[config.mk]
export PLATFORM = asap7
export DESIGN_NAME = ntt_job_arbiter
export DESIGN_NICKNAME = d
export VERILOG_FILES = /design/src/rtl/ntt_job_arbiter.sv
export SDC_FILE = /design/constraint.sdc
export NUM_CORES = 1
export LEC_CHECK = 0
export ABC_AREA = 1
export BUFFER_PORTS_ARGS = -buffer_cell BUFx2_ASAP7_75t_R
export CORE_AREA = 1 1 21 21.2
export CORNER = TC
export DETAILED_ROUTE_END_ITERATION = 6
export DIE_AREA = 0 0 22 22.2
export SLEW_MARGIN = 15
export SYNTH_ARGS = -nofsm -noshare
export SYNTH_HDL_FRONTEND = slang
export SYNTH_SLANG_ARGS = --single-unit
[constraint.sdc]
# times in ps, capacitances in fF
create_clock -name clk -period 360 [get_ports clk]
set_clock_uncertainty 10 [all_clocks]
set_input_delay 18 -clock clk [delete_from_list [all_inputs] [get_ports clk]]
set_output_delay 18 -clock clk [all_outputs]
set_load 5 [all_outputs]
[src/rtl/ntt_job_arbiter.sv]
// Round-robin arbiter sharing one NTT engine between two requesters.
// Sequences start/finish, steers memory traffic to the owner, and aborts hung jobs.
//
// state | meaning
// IDLE  | no job; arbitrate pending requests
// RUN   | engine started for owner; wait for finish edge or watchdog
// REL   | job complete; done pulse, release grant
// ABORT | watchdog expired; engine reset, done+err pulse
module ntt_job_arbiter #(
    parameter int LOGQ    = 64,
    parameter int LOGN    = 4,
    parameter int TIMEOUT = 4096,
    localparam int AW     = ((LOGN < 9) ? 9 : LOGN) + 1
) (
    input  logic            clk,
    input  logic            rst,
    input  logic            req_0,
    input  logic            req_1,
    input  logic            intt_0,
    input  logic            intt_1,
    input  logic [LOGQ-1:0] q_0,
    input  logic [LOGQ-1:0] q_1,
    input  logic [LOGQ-1:0] din0_0,
    input  logic [LOGQ-1:0] din1_0,
    input  logic [LOGQ-1:0] din0_1,
    input  logic [LOGQ-1:0] din1_1,
    output logic            gnt_0,
    output logic            gnt_1,
    output logic            done_0,
    output logic            done_1,
    output logic            err_0,
    output logic            err_1,
    output logic            wea_0,
    output logic            wea_1,
    output logic [AW-1:0]   mem_rd_addr,
    output logic [AW-1:0]   mem_wr_addr,
    output logic            ntt_rst,
    output logic            ntt_start,
    output logic            ntt_intt,
    output logic [LOGQ-1:0] ntt_q,
    output logic [LOGQ-1:0] ntt_din_0,
    output logic [LOGQ-1:0] ntt_din_1,
    input  logic [AW-1:0]   ntt_read_address,
    input  logic [AW-1:0]   ntt_write_address,
    input  logic            ntt_wea,
    input  logic            ntt_finish
);

    localparam logic [1:0] IDLE  = 2'd0;
    localparam logic [1:0] RUN   = 2'd1;
    localparam logic [1:0] REL   = 2'd2;
    localparam logic [1:0] ABORT = 2'd3;

    localparam bit          WD_EN   = (TIMEOUT != 0);
    localparam logic [31:0] WD_LOAD = 32'(TIMEOUT - 1);

    logic [1:0]  state;
    logic        owner;
    logic        rr;
    logic        fin_q;
    logic [31:0] wd_cnt;
    logic        win;
    logic        fin_edge;

    assign win      = (req_0 & req_1) ? rr : req_1;
    assign fin_edge = ntt_finish & ~fin_q;

    // Watchdog is a down-counter: loaded at grant, abort on terminal count.
    always_ff @(posedge clk) begin
        if (rst) begin
            state    <= IDLE;
            owner    <= 1'b0;
            rr       <= 1'b0;
            fin_q    <= 1'b0;
            wd_cnt   <= '0;
            ntt_intt <= 1'b0;
            ntt_q    <= '0;
        end else begin
            case (state)
                IDLE: begin
                    if (req_0 | req_1) begin
                        state    <= RUN;
                        owner    <= win;
                        ntt_intt <= win ? intt_1 : intt_0;
                        ntt_q    <= win ? q_1 : q_0;
                        wd_cnt   <= WD_LOAD;
                        fin_q    <= ntt_finish;
                    end
                end
                RUN: begin
                    fin_q <= ntt_finish;
                    if (fin_edge)
                        state <= REL;
                    else if (WD_EN && wd_cnt == '0)
                        state <= ABORT;
                    else
                        wd_cnt <= wd_cnt - 32'd1;
                end
                REL, ABORT: begin
                    rr    <= ~owner;
                    state <= IDLE;
                end
                default: state <= IDLE;
            endcase
        end
    end

    assign gnt_0     = (state != IDLE) & ~owner;
    assign gnt_1     = (state != IDLE) &  owner;
    assign done_0    = ((state == REL) | (state == ABORT)) & ~owner;
    assign done_1    = ((state == REL) | (state == ABORT)) &  owner;
    assign err_0     = (state == ABORT) & ~owner;
    assign err_1     = (state == ABORT) &  owner;
    assign ntt_start = (state == RUN);
    assign ntt_rst   = rst | (state == ABORT);

    assign wea_0       = ntt_wea & (state == RUN) & ~owner;
    assign wea_1       = ntt_wea & (state == RUN) &  owner;
    assign ntt_din_0   = owner ? din0_1 : din0_0;
    assign ntt_din_1   = owner ? din1_1 : din1_0;
    assign mem_rd_addr = ntt_read_address;
    assign mem_wr_addr = ntt_write_address;

endmodule

Word-level counts from Yosys, hierarchy flattened --
Index checks and enable logic that the tools add are counted.
Cells by class: shift-type cells 0, reduce and logical (&&, ||, !) cells 9, div/mod/pow operators 0, $lt $le $gt $ge 0, multiplexer cells 15, add/sub/neg operators 1, bitwise gates (word level) 16, eq/ne operators 7, $mul 0
Operators by type and width (count):
- 64-bit 2-to-1 mux | 3
- 32-bit 2-to-1 mux | 3
- 32-bit one-hot mux with 2 select lines | 1
- 32-bit logical NOT | 1
- 32-bit by 1-bit subtractor with 32-bit output (second input constant) | 1
- 1-bit bitwise AND | 11
- 2-bit 2-to-1 mux | 3
- 2-bit inequality test (second input constant) | 3
- 2-bit one-hot mux with 3 select lines | 1
- 2-bit AND reduction | 3
- 2-bit equality test (second input constant) | 2
- 4-bit AND reduction | 1
- 2-bit nonzero test | 2
- 1-bit 2-to-1 mux | 3
- 3-bit by 1-bit inequality test with 1-bit output (second input constant) | 1
- 1-bit bitwise OR | 3
- 2-bit by 1-bit equality test with 1-bit output (second input constant) | 1
- 2-bit logical NOT | 1
- 1-bit NOT | 2
- 1-bit one-hot mux with 2 select lines | 1
- 2-bit OR reduction | 1
Storage, ports and cells: input port bits 412, bits in read-only memories 0, RAM bits 0, memories 0, latch bits 0, logic and storage cells 55, output and inout bits 223, bits in registers 102

Logic depth before layout (Yosys ltp) --
Gate-level depths: netlist of the first run.
word-level depth 4, mapped depth 10

Least setup slack after synthesis of the first run --
OpenSTA, ideal clock, no wires.
path kind register -> register, from register state[1], to register wd_cnt[10], arrival time 309.4 ps, stages on the path, launching flop included 11, path slack 20.2 ps, library setup time 20.4 ps, buffers on the path 1, cell sequence DFFHQNx1 > INVx2 > NOR2x2 > INVx3 > AO21x1 > INVx1 > OAI21x1 > NAND2x1 > BUFx3 > NOR2x1 > NOR2x1
Between the ends: cells in the longest elaborated chain, start to end 3, elaborated cells between the ends (all ways) 8, classes of those cells eq/ne (4); mux (1); reduce/logical (3)
RTL lines:
- start: declaration | RTL line 57 | logic [1:0] state;
- start signal: assignment | RTL line 71 | state <= IDLE;
- start signal: assignment | RTL line 82 | state <= RUN;
- start signal: assignment | RTL line 93 | state <= REL;
- 2-bit by 1-bit equality test with 1-bit output *
- via ntt_start | RTL line 38 | output logic ntt_start,
- 2-bit inequality test (no source line) or 2-bit nonzero test (tied branches)
- 4-bit AND reduction (no source line)
- end signal: assignment | RTL line 97 | wd_cnt <= wd_cnt - 32'd1;
- end: declaration | RTL line 61 | logic [31:0] wd_cnt;
The timed path passes the listed nets; every way through them passes the cells marked *. A chain may end at the register's enable or synchronous reset.

Worst setup path in the final report of the first run --
from register state[1], to register ntt_q[2]
Between the ends: cells in the longest elaborated chain, start to end 2
RTL lines:
- 2-bit logical NOT | RTL line 79 | case (state)
- 2-bit AND reduction (no source line)
- end signal: assignment | RTL line 85 | ntt_q <= win ? q_1 : q_0;
- end: declaration | RTL line 40 | output logic [LOGQ-1:0] ntt_q,
No other way between the ends.

==> impl_metrics.toml, run 1 <==
[status]
outcome = "finished, final reports clean"

[die]
core_area_um2 = 398.1
die-area_um2 = 488.4
die_h_um = 22.20
pin_count = 635
starting_density_pct = 31.85
die_width_um = 22
row_count = 74

[pwr]
p_leak_nw = 168.2
power_per_cell_area_nw_per_um2 = 7562
worst_ir_drop_on_vdd_mv = 2.793

[placement]
place_area_um2 = 171.1
io_buffer_count = 594
detailed_place_hpwl_um = 4045
placedCellCount = 1854
gp_congestion = 0.6280

[synth]
synth_warnings = 1
count_of_different_cell_masters_after_synthesis = 28
synth_top_area_share_pct = 23.46
synth_cells = 1168
ys_ff_latch = 102
ys_dominant_reg_cell = "DFFHQNx1_ASAP7_75t_R"
yosysTopAreaCell = "DFFHQNx1_ASAP7_75t_R"
synth_area_um2 = 126.8
post_synth.cell_area_avg_um2 = 0.1086
yosys-top-cells-area = "DFFHQNx1_ASAP7_75t_R 23%, NAND2x1_ASAP7_75t_R 12%, AOI221x1_ASAP7_75t_R 10%, AND2x2_ASAP7_75t_R 10%, AO21x1_ASAP7_75t_R 9.7%"
part_of_the_yosys_area_used_for_sequential_elements_pct = 23.46
yosys-top-cells-count = "186 x INVx1_ASAP7_75t_R, 181 x NAND2x1_ASAP7_75t_R, 150 x AND2x2_ASAP7_75t_R, 140 x AO21x1_ASAP7_75t_R, 102 x DFFHQNx1_ASAP7_75t_R"
async_flop_share_pct = 0
most_frequently_used_cell_type_in_the_post_synthesis_netlist = "INVx1_ASAP7_75t_R"
nets_in_the_synthesized_netlist = 1580

[timing]
tightest_slew_ps = 181.9
fin_crit_sh_pct = 95.81
hold_viol = 0
fmax_mhz = 2899
worst_slew_margin_rel_pct = 43.14
rsz0062_at_grt = "false"
min_cycle_time_layout_ps = 344.9
final_max_slew_viol_count = 0
setup_tns_ps = 0
setup_viol = 0
worst_hold_slack_ps = 5.337

[clocking]
cts_buffers = 9
cts.sink_count = 102
max-clock-path-buffers = 2
clk_pin_slew_ps = 32
ctsHtreeMaxLevel = 3
cts.root.buffer_cell = "BUFx4_ASAP7_75t_R"
cts.repair_timing.setup_buffer_count = 0
cts_tree = "built"
clk-insertion-delay-late_ps = 69

[layout]
final_cells = 2199
areaGrowthSynthToFinish_pct = 55.38
antenna_cells = 0
finish.instance_area_um2 = 197.0
nNetsFinal = 2458
layout_cell_share_with_drive_strength_beyond_1_pct = 59.09
num-fill-cells = 2048
final_core_util_pct = 49.48

[setup_path]
reg2reg_setup_slack_ps = 15
required_ps = 407
critical_path.reg2reg.startpoint = "state[1]$_SDFFE_PP0P_"
reg2reg_depth = 6
reg2reg_to = "ntt_q[2]$_SDFFE_PP0P_"
worst-path-max-fanout = 67
worstSetupEndpointType = "flop"
crit_arrival_ps = 392
start_kind = "flop"
critPathKind = "flop to flop"

[routing]
wl_per_cell_um = 2.396
drcViolationCount = 0
m4_wirelength_um = 1062
m3WireLength_um = 2068
vias_per_cell = 6.392
antenna_violating_nets_post_route = 0
detailed_router_iteration_count_before_antenna_repair = 4
m2Wirelength_um = 1700
vias = 14060
wirelength_um = 5268
dr.first_iter.drc_count = 304

[global_routing]
global_route.overflow_total = 0
globalRouteTotalUtil_pct = 12.55
grt_pass1_vias = 13720
maximum_number_of_pins_on_one_net_before_global_route_repair = 100
grt_pass1_wl_um = 7586

[hold_path]
worstHoldStart = "ntt_finish"
whs_path_depth = 4
endpoint_of_the_worst_hold_path = "fin_q$_SDFFE_PP0P_"
hold_path.class = "input pin to flop"

[run]
timing.max_cap.violations = 0
## cell families after synthesis
family	synth area share, %
AOI/OAI and AO/OA	31.50
xor gates and xnor gates	0.1265
buffers and inverters	12.26
DFF	23.46
and+or+nand+nor	32.66
## registers in the layout (all words and copies together) (netlist names)
register  flops
owner         1
state         2
rr            1
ntt_intt      1
fin_q         1
wd_cnt       32
ntt_q        64
## metal layers
| layer | up-vias | track usage (%) | part of all wire, % |
|---|---|---|---|
| M6 | 2 | 0.05116 | 0.038 |
| M5 | 14 | 5.258 | 8.2 |
| M4 | 375 | 10.16 | 20 |
| M3 | 1153 | 21.80 | 39 |
| M7 | - | 0 | 0 |
| M1 | 5488 | - | - |
| M2 | 7023 | 25.13 | 32 |
## final cells by class
| cell class | count | area (um2) | area share (%) |
|---|---|---|---|
| clock inverter | 4 | 0.5395 | 0.2738 |
| sequential | 102 | 29.77 | 15.11 |
| multi-input combinational | 784 | 81.50 | 41.37 |
| timing repair buffer | 961 | 71.21 | 36.15 |
| tap | 148 | 4.316 | 2.191 |
| inverter | 188 | 8.354 | 4.241 |
| clock buffer | 12 | 1.312 | 0.6661 |
## repair_timing
action	4_1_cts	5_1_grt
hold endpoints to repair	73	0
hold buffers	329	0
endpoints found under the setup margin	0	3
resized for setup	0	3
## per-stage QoR
stage | power (mW) | setup WS (ps)
floorplan | 1.002 | 20.21
global placement | 1.226 | 35.92
detailed placement | 1.227 | 30.16
CTS | 1.485 | 8.175
global route | 1.538 | 3.861
finish | 1.490 | 15.09
## power by group
group	total (mW)	internal (mW)	switching (mW)
Clock	0.194	0.0704	0.123
Sequential	0.423	0.390	0.0329
Combinational	0.873	0.381	0.492
## how the worst max path moves through the flow
stage,start,end,slack (ps),depth (start not counted)
4_1_cts,owner$_SDFFE_PP0P_,ntt_din_1[56],8,4
6_report,state[1]$_SDFFE_PP0P_,ntt_q[2]$_SDFFE_PP0P_,15,6
5_1_grt,owner$_SDFFE_PP0P_,ntt_din_1[38],4,4
3_3_place_gp,wd_cnt[11]$_SDFFE_PP0P_,wd_cnt[27]$_SDFFE_PP0P_,36,9
2_1_floorplan,state[1]$_SDFFE_PP0P_,wd_cnt[10]$_SDFFE_PP0P_,20,10
3_5_place_dp,wd_cnt[11]$_SDFFE_PP0P_,wd_cnt[14]$_SDFFE_PP0P_,30,9
## cells in the final DEF (no fill, tap or decap)
| cell | instances |
|---|---|
| BUFx2_ASAP7_75t_R | 923 |
| NAND2x2_ASAP7_75t_R | 2 |
| XOR2x2_ASAP7_75t_R | 1 |
| BUFx4f_ASAP7_75t_R | 1 |
| NAND2x1_ASAP7_75t_R | 181 |
| OA21x2_ASAP7_75t_R | 69 |
| NOR3x1_ASAP7_75t_R | 3 |
| NOR2x2_ASAP7_75t_R | 4 |
| BUFx10_ASAP7_75t_R | 3 |
| AND3x1_ASAP7_75t_R | 5 |
| DFFHQNx3_ASAP7_75t_R | 1 |
| INVx4_ASAP7_75t_R | 1 |
| BUFx4_ASAP7_75t_R | 9 |
| OR2x2_ASAP7_75t_R | 1 |
| BUFx6f_ASAP7_75t_R | 6 |
| NAND3x1_ASAP7_75t_R | 25 |
| INVx1_ASAP7_75t_R | 183 |
| BUFx3_ASAP7_75t_R | 31 |
| OR3x1_ASAP7_75t_R | 4 |
| AOI221x1_ASAP7_75t_R | 65 |
| AOI21x1_ASAP7_75t_R | 34 |
| AND2x2_ASAP7_75t_R | 150 |
| OA211x2_ASAP7_75t_R | 2 |
| CKINVDCx5p33_ASAP7_75t_R | 1 |
| INVx3_ASAP7_75t_R | 5 |
| OAI21x1_ASAP7_75t_R | 26 |
| AO21x1_ASAP7_75t_R | 140 |
| INVx2_ASAP7_75t_R | 2 |
| NOR2x1_ASAP7_75t_R | 71 |
| DFFHQNx1_ASAP7_75t_R | 101 |
| OAI22x1_ASAP7_75t_R | 1 |
## worst max-delay path, stage by stage (launching register included)
cell	delay, ps
DFFHQNx1_ASAP7_75t_R	76
NAND2x1_ASAP7_75t_R	33
NOR2x1_ASAP7_75t_R	42
BUFx6f_ASAP7_75t_R	42
OA21x2_ASAP7_75t_R	46
AOI221x1_ASAP7_75t_R	16
BUFx2_ASAP7_75t_R	23
(Power assumes the default switching activity.)
==> run 2, diff against run 1 <==
- RECOVER_POWER: not set -> 50
==> impl_metrics.toml, run 2 (same netlist as run 1, synthesis figures left out) <==
[setup_path]
critPathTopFamily = "buffers and inverters"
critical_path.most_common_cell = "BUFx2_ASAP7_75t_R"
required_ps = 332
cp.buffers_inverters = 2
path_depth = 4
start_kind = "flop"
worst-path-max-fanout = 33
critPathKind = "flop to output port"
path_cells = "BUFx2, AND2x2, AO21x1, BUFx2"
critical-path-slowest-cell = "DFFHQNx3_ASAP7_75t_R"
reg2reg_depth = 6
crit_arrival_ps = 316
worstSetupEndpointType = "output port"
cp_slowest_stage_delay_ps = 82

[routing]
drcViolationCount = 0
detailed_router_iteration_count_before_antenna_repair = 4
wl_per_cell_um = 2.396
vias = 14010
wirelength_um = 5268
antenna_violating_nets_post_route = 0
vias_per_cell = 6.372
dr.first_iter.drc_count = 320

[clocking]
cts_buffers = 9
cts.repair_timing.setup_buffer_count = 0
clk-insertion-delay-late_ps = 69
max-clock-path-buffers = 2
cts.sink_count = 102
clk_pin_slew_ps = 29
cts_tree = "built"
cts.root.buffer_cell = "BUFx4_ASAP7_75t_R"
ctsHtreeMaxLevel = 3

[die]
row_count = 74
starting_density_pct = 31.85
die-area_um2 = 488.4
pin_count = 635
core_area_um2 = 398.1
die_width_um = 22
die_h_um = 22.20

[layout]
layout_cell_share_with_drive_strength_beyond_1_pct = 59.00
areaGrowthSynthToFinish_pct = 55.29
nNetsFinal = 2458
largest_register_ffs = 64
antenna_cells = 0
mostFrequentLayoutCells = "928 x BUFx2_ASAP7_75t_R, 185 x INVx1_ASAP7_75t_R, 181 x NAND2x1_ASAP7_75t_R"
mostFrequentLayoutCell = "BUFx2_ASAP7_75t_R"
reg_top3 = "ntt_q: 64 flops, wd_cnt: 32 flops, state: 2 flops"
registers.top_by_ff_count = "ntt_q"
num-fill-cells = 2049
final_core_util_pct = 49.45

[run]
timing.max_cap.violations = 0

[hold_path]
whs_path_depth = 4
hold_path.class = "input pin to flop"

[timing]
fmax_mhz = 2905
setup_tns_ps = 0
worst_hold_slack_ps = 5.211
rsz0062_at_grt = "false"
hold_viol = 0
final_max_slew_viol_count = 0
setup_viol = 0
fin_crit_sh_pct = 95.62
tightest_slew_ps = 180.6
worst_slew_margin_rel_pct = 43.57
min_cycle_time_layout_ps = 344.2

[global_routing]
grt_pass1_wl_um = 7586
global_route.overflow_total = 0
maximum_number_of_pins_on_one_net_before_global_route_repair = 100
globalRouteTotalUtil_pct = 12.55
grt_pass1_vias = 13720

[placement]
gp_congestion = 0.6280
detailed_place_hpwl_um = 4045
io_buffer_count = 594

[status]
outcome = "finished, final reports clean"

[pwr]
switching_power_mw = 0.6477
p_int_mw = 0.8410
power_per_cell_area_nw_per_um2 = 7562
power_frac_clock_pct = 13.0
worst_ir_drop_on_vdd_mv = 2.790
power.share.sequential_pct = 28.4
share_comb_of_total_power_pct = 58.6
sw_frac_of_total_pct = 43.50
p_leak_nw = 167.9
-- run 2: changes by cell type in the layout (fill, tap and decap cells not counted) --
cell / before / now
BUFx2_ASAP7_75t_R: 923 / 928
INVx2_ASAP7_75t_R: 2 / 1
BUFx3_ASAP7_75t_R: 31 / 26
INVx3_ASAP7_75t_R: 5 / 4
INVx1_ASAP7_75t_R: 183 / 185
-- run 2: area by class of cell --
type                       count  area [um2]  area share (%)
tap                          148       4.316           2.192
multi-input combinational    784       81.50           41.40
clock buffer                  12       1.312          0.6665
timing repair buffer         961       71.14           36.13
inverter                     188       8.311           4.221
sequential                   102       29.77           15.12
clock inverter                 4      0.5395          0.2740
-- run 2: per-layer routing --
layer	GRT usage, %	vias up	routed length, um
M4	10.16	369	1055
M7	0	-	0
M2	25.13	7019	1708
M6	0.05116	2	2
M5	5.258	12	434
M3	21.80	1122	2067
M1	-	5488	-
-- run 2: worst paths after layout --
| kind | start | to | slack (ps) |
|---|---|---|---|
| worst max-delay path | owner$_SDFFE_PP0P_ | ntt_din_0[27] | 16 |
| worst min register to register | wd_cnt[0]$_SDFFE_PP0P_ | wd_cnt[0]$_SDFFE_PP0P_ | 57 |
| worst min-delay path | rst | wd_cnt[0]$_SDFFE_PP0P_ | 5 |
| worst max register to register | state[1]$_SDFFE_PP0P_ | ntt_q[2]$_SDFFE_PP0P_ | 18 |
-- run 2: power groups by stage --
stage                     registers, mW  logic (mW)  clock network, mW
after floorplan                   0.433       0.569                  0
after global placement            0.436       0.791                  0
after detailed placement          0.435       0.792                  0
after CTS                         0.422       0.869              0.194
after global routing              0.425       0.908              0.204
final                             0.423       0.872              0.194
-- run 2: tightest hold or removal path, stage by stage --
cell and delay [ps]:
BUFx2_ASAP7_75t_R 13, BUFx3_ASAP7_75t_R 31, AO21x1_ASAP7_75t_R 24, AOI21x1_ASAP7_75t_R 8
-- run 2: what timing repair did --
action,4_1_cts,5_1_grt
hold endpoints to repair,73,0
setup endpoints to repair,0,3
hold buffers,329,0
resized for setup,0,3
-- run 2: stage by stage --
stage | worst slack, ps | instance area, um2 | instances | power (mW)
after floorplan | 20.21 | 126.8 | 1168 | 1.002
after global placement | 35.92 | 171.1 | 1854 | 1.226
after detailed placement | 30.16 | 171.1 | 1854 | 1.227
after CTS | 8.175 | 196.9 | 2199 | 1.485
after global routing | 2.930 | 196.9 | 2199 | 1.537
final | 15.78 | 196.9 | 2199 | 1.489
==> run 3, diff against run 2 <==
- CORE_AREA: 1 1 21 21.2 -> 1 1 20.8 21
- DIE_AREA: 0 0 22 22.2 -> 0 0 21.8 22
==> impl_metrics.toml, run 3 (same netlist as run 1, synthesis figures left out) <==
[setup_path]
critical-path-slowest-cell = "DFFHQNx1_ASAP7_75t_R"
worst-path-max-fanout = 63
cp_slowest_stage_delay_ps = 58
worst_setup_path_startpoint = "state[1]$_SDFFE_PP0P_"
critical_path.reg2reg.startpoint = "state[1]$_SDFFE_PP0P_"
worstSetupEndpointType = "flop"
critPathKind = "flop to flop"
crit_arrival_ps = 416
path_cells = "BUFx2, NAND2x1, NOR2x1, INVx3, BUFx10, AOI221x1, BUFx2"
start_kind = "flop"
critical_path.most_common_cell = "BUFx2_ASAP7_75t_R"
required_ps = 418
reg2reg_depth = 7

[die]
pin_count = 635
core_area_um2 = 389.5
die_h_um = 22
die_width_um = 21.80
die-area_um2 = 479.6
starting_density_pct = 32.55
row_count = 73

[routing]
wirelength_um = 5310
m2Wirelength_um = 1783
detailed_router_iteration_count_before_antenna_repair = 4
vias_per_cell = 6.381
m4_wirelength_um = 1039
vias = 14060
m3WireLength_um = 2068
antenna_violating_nets_post_route = 0
dr.first_iter.drc_count = 341
drcViolationCount = 0
wl_per_cell_um = 2.410

[layout]
areaGrowthSynthToFinish_pct = 56.26
largest_register_ffs = 64
finish.instance_area_um2 = 198.1
nNetsFinal = 2464
mostFrequentLayoutCells = "932 x BUFx2_ASAP7_75t_R, 184 x INVx1_ASAP7_75t_R, 181 x NAND2x1_ASAP7_75t_R"
mostFrequentLayoutCell = "BUFx2_ASAP7_75t_R"
registers.top_by_ff_count = "ntt_q"
antenna_cells = 0
num-fill-cells = 1966
final_core_util_pct = 50.86
reg_top3 = "ntt_q: 64 flops, wd_cnt: 32 flops, state: 2 flops"
layout_cell_share_with_drive_strength_beyond_1_pct = 59.12

[placement]
place_area_um2 = 171.2
gp_congestion = 0.6240
io_buffer_count = 594
post-place-ws_ps = 30.96
detailed_place_hpwl_um = 4103

[pwr]
p_int_mw = 0.8548
worst_ir_drop_on_vdd_mv = 2.814
sw_frac_of_total_pct = 43.34
power.share.sequential_pct = 28.0
share_comb_of_total_power_pct = 58.2
p_leak_nw = 169.7
total_power_mw = 1.509
power_frac_clock_pct = 13.8
switching_power_mw = 0.6541
power_per_cell_area_nw_per_um2 = 7617

[hold_path]
whs_path_depth = 5
worstHoldStart = "rst"
hold_path.class = "input pin to flop"

[timing]
worst_slew_margin_rel_pct = 20.28
hold_viol = 0
tightest_slew_ps = 255.1
setup_viol = 0
fmax_mhz = 2792
post-route-worst-setup-slack_ps = 1.829
fin_crit_sh_pct = 99.49
final_max_slew_viol_count = 0
min_cycle_time_layout_ps = 358.2
worst_hold_slack_ps = 7.413
rsz0062_at_grt = "true"

[clocking]
ctsHtreeMaxLevel = 3
clk_pin_slew_ps = 35
cts_tree = "built"
cts_buffers = 9
clk-insertion-delay-late_ps = 70
cts.root.buffer_cell = "BUFx4_ASAP7_75t_R"
cts.sink_count = 102
max-clock-path-buffers = 2

[run]
timing.max_cap.violations = 0

[global_routing]
grt_pass1_wl_um = 7710
maximum_number_of_pins_on_one_net_before_global_route_repair = 86
grt_pass1_vias = 13730
globalRouteTotalUtil_pct = 12.94
global_route.overflow_total = 0

[status]
outcome = "finished, final reports clean"
==> run 3: what timing repair did <==
action	CTS	global route
gates resized for setup	0	6
endpoints found under the hold margin	71	1
endpoints found under the setup margin	69	28
pin swaps	0	1
hold buffers	333	1
setup buffers	2	1
==> run 3: cell type report <==
cell class | instances | area [um2] | share of cell area [%]
clock buffer | 12 | 1.400 | 0.7065
clock inverter | 4 | 0.8456 | 0.4268
inverter | 188 | 8.354 | 4.217
multi-input combinational | 784 | 81.56 | 41.17
sequential | 102 | 29.77 | 15.03
tap | 146 | 4.257 | 2.149
timing repair buffer | 967 | 71.92 | 36.30
==> run 3: power by group through the flow <==
stage,Combinational [mW],Sequential (mW),Clock [mW]
after CTS,0.874,0.422,0.209
final,0.878,0.423,0.208
after detailed placement,0.792,0.437,0
after global routing,0.914,0.425,0.219
after global placement,0.791,0.437,0
after floorplan,0.569,0.433,0
==> run 3: per-layer routing <==
layer	share of wire [%]	global-route usage (%)
M7	0	0
M6	0	0.02583
M5	7.9	5.465
M4	20	10.90
M3	39	21.93
M2	34	26.17
==> run 3: path summary, 6_finish.rpt <==
check,to,slack (ps)
setup / recovery,ntt_q[59]$_SDFFE_PP0P_,2
hold / removal,wd_cnt[13]$_SDFFE_PP0P_,7
setup reg to reg,ntt_q[59]$_SDFFE_PP0P_,2
hold reg to reg,wd_cnt[0]$_SDFFE_PP0P_,57
==> run 3: critical path: cells and delay by family, from the launching register on <==
| kind | cells | cell delay [ps] |
|---|---|---|
| AOI/OAI and AO/OA | 1 | 39 |
| and+or+nand+nor | 2 | 69 |
| buffers and inverters | 4 | 137 |
| DFF | 1 | 58 |
==> run 3: through the flow <==
step | TNS [ps] | instances
after floorplan | 0 | 1168
after global placement | 0 | 1850
after detailed placement | 0 | 1850
after CTS | 0 | 2201
after global routing | -1.459 | 2203
final | 0 | 2203
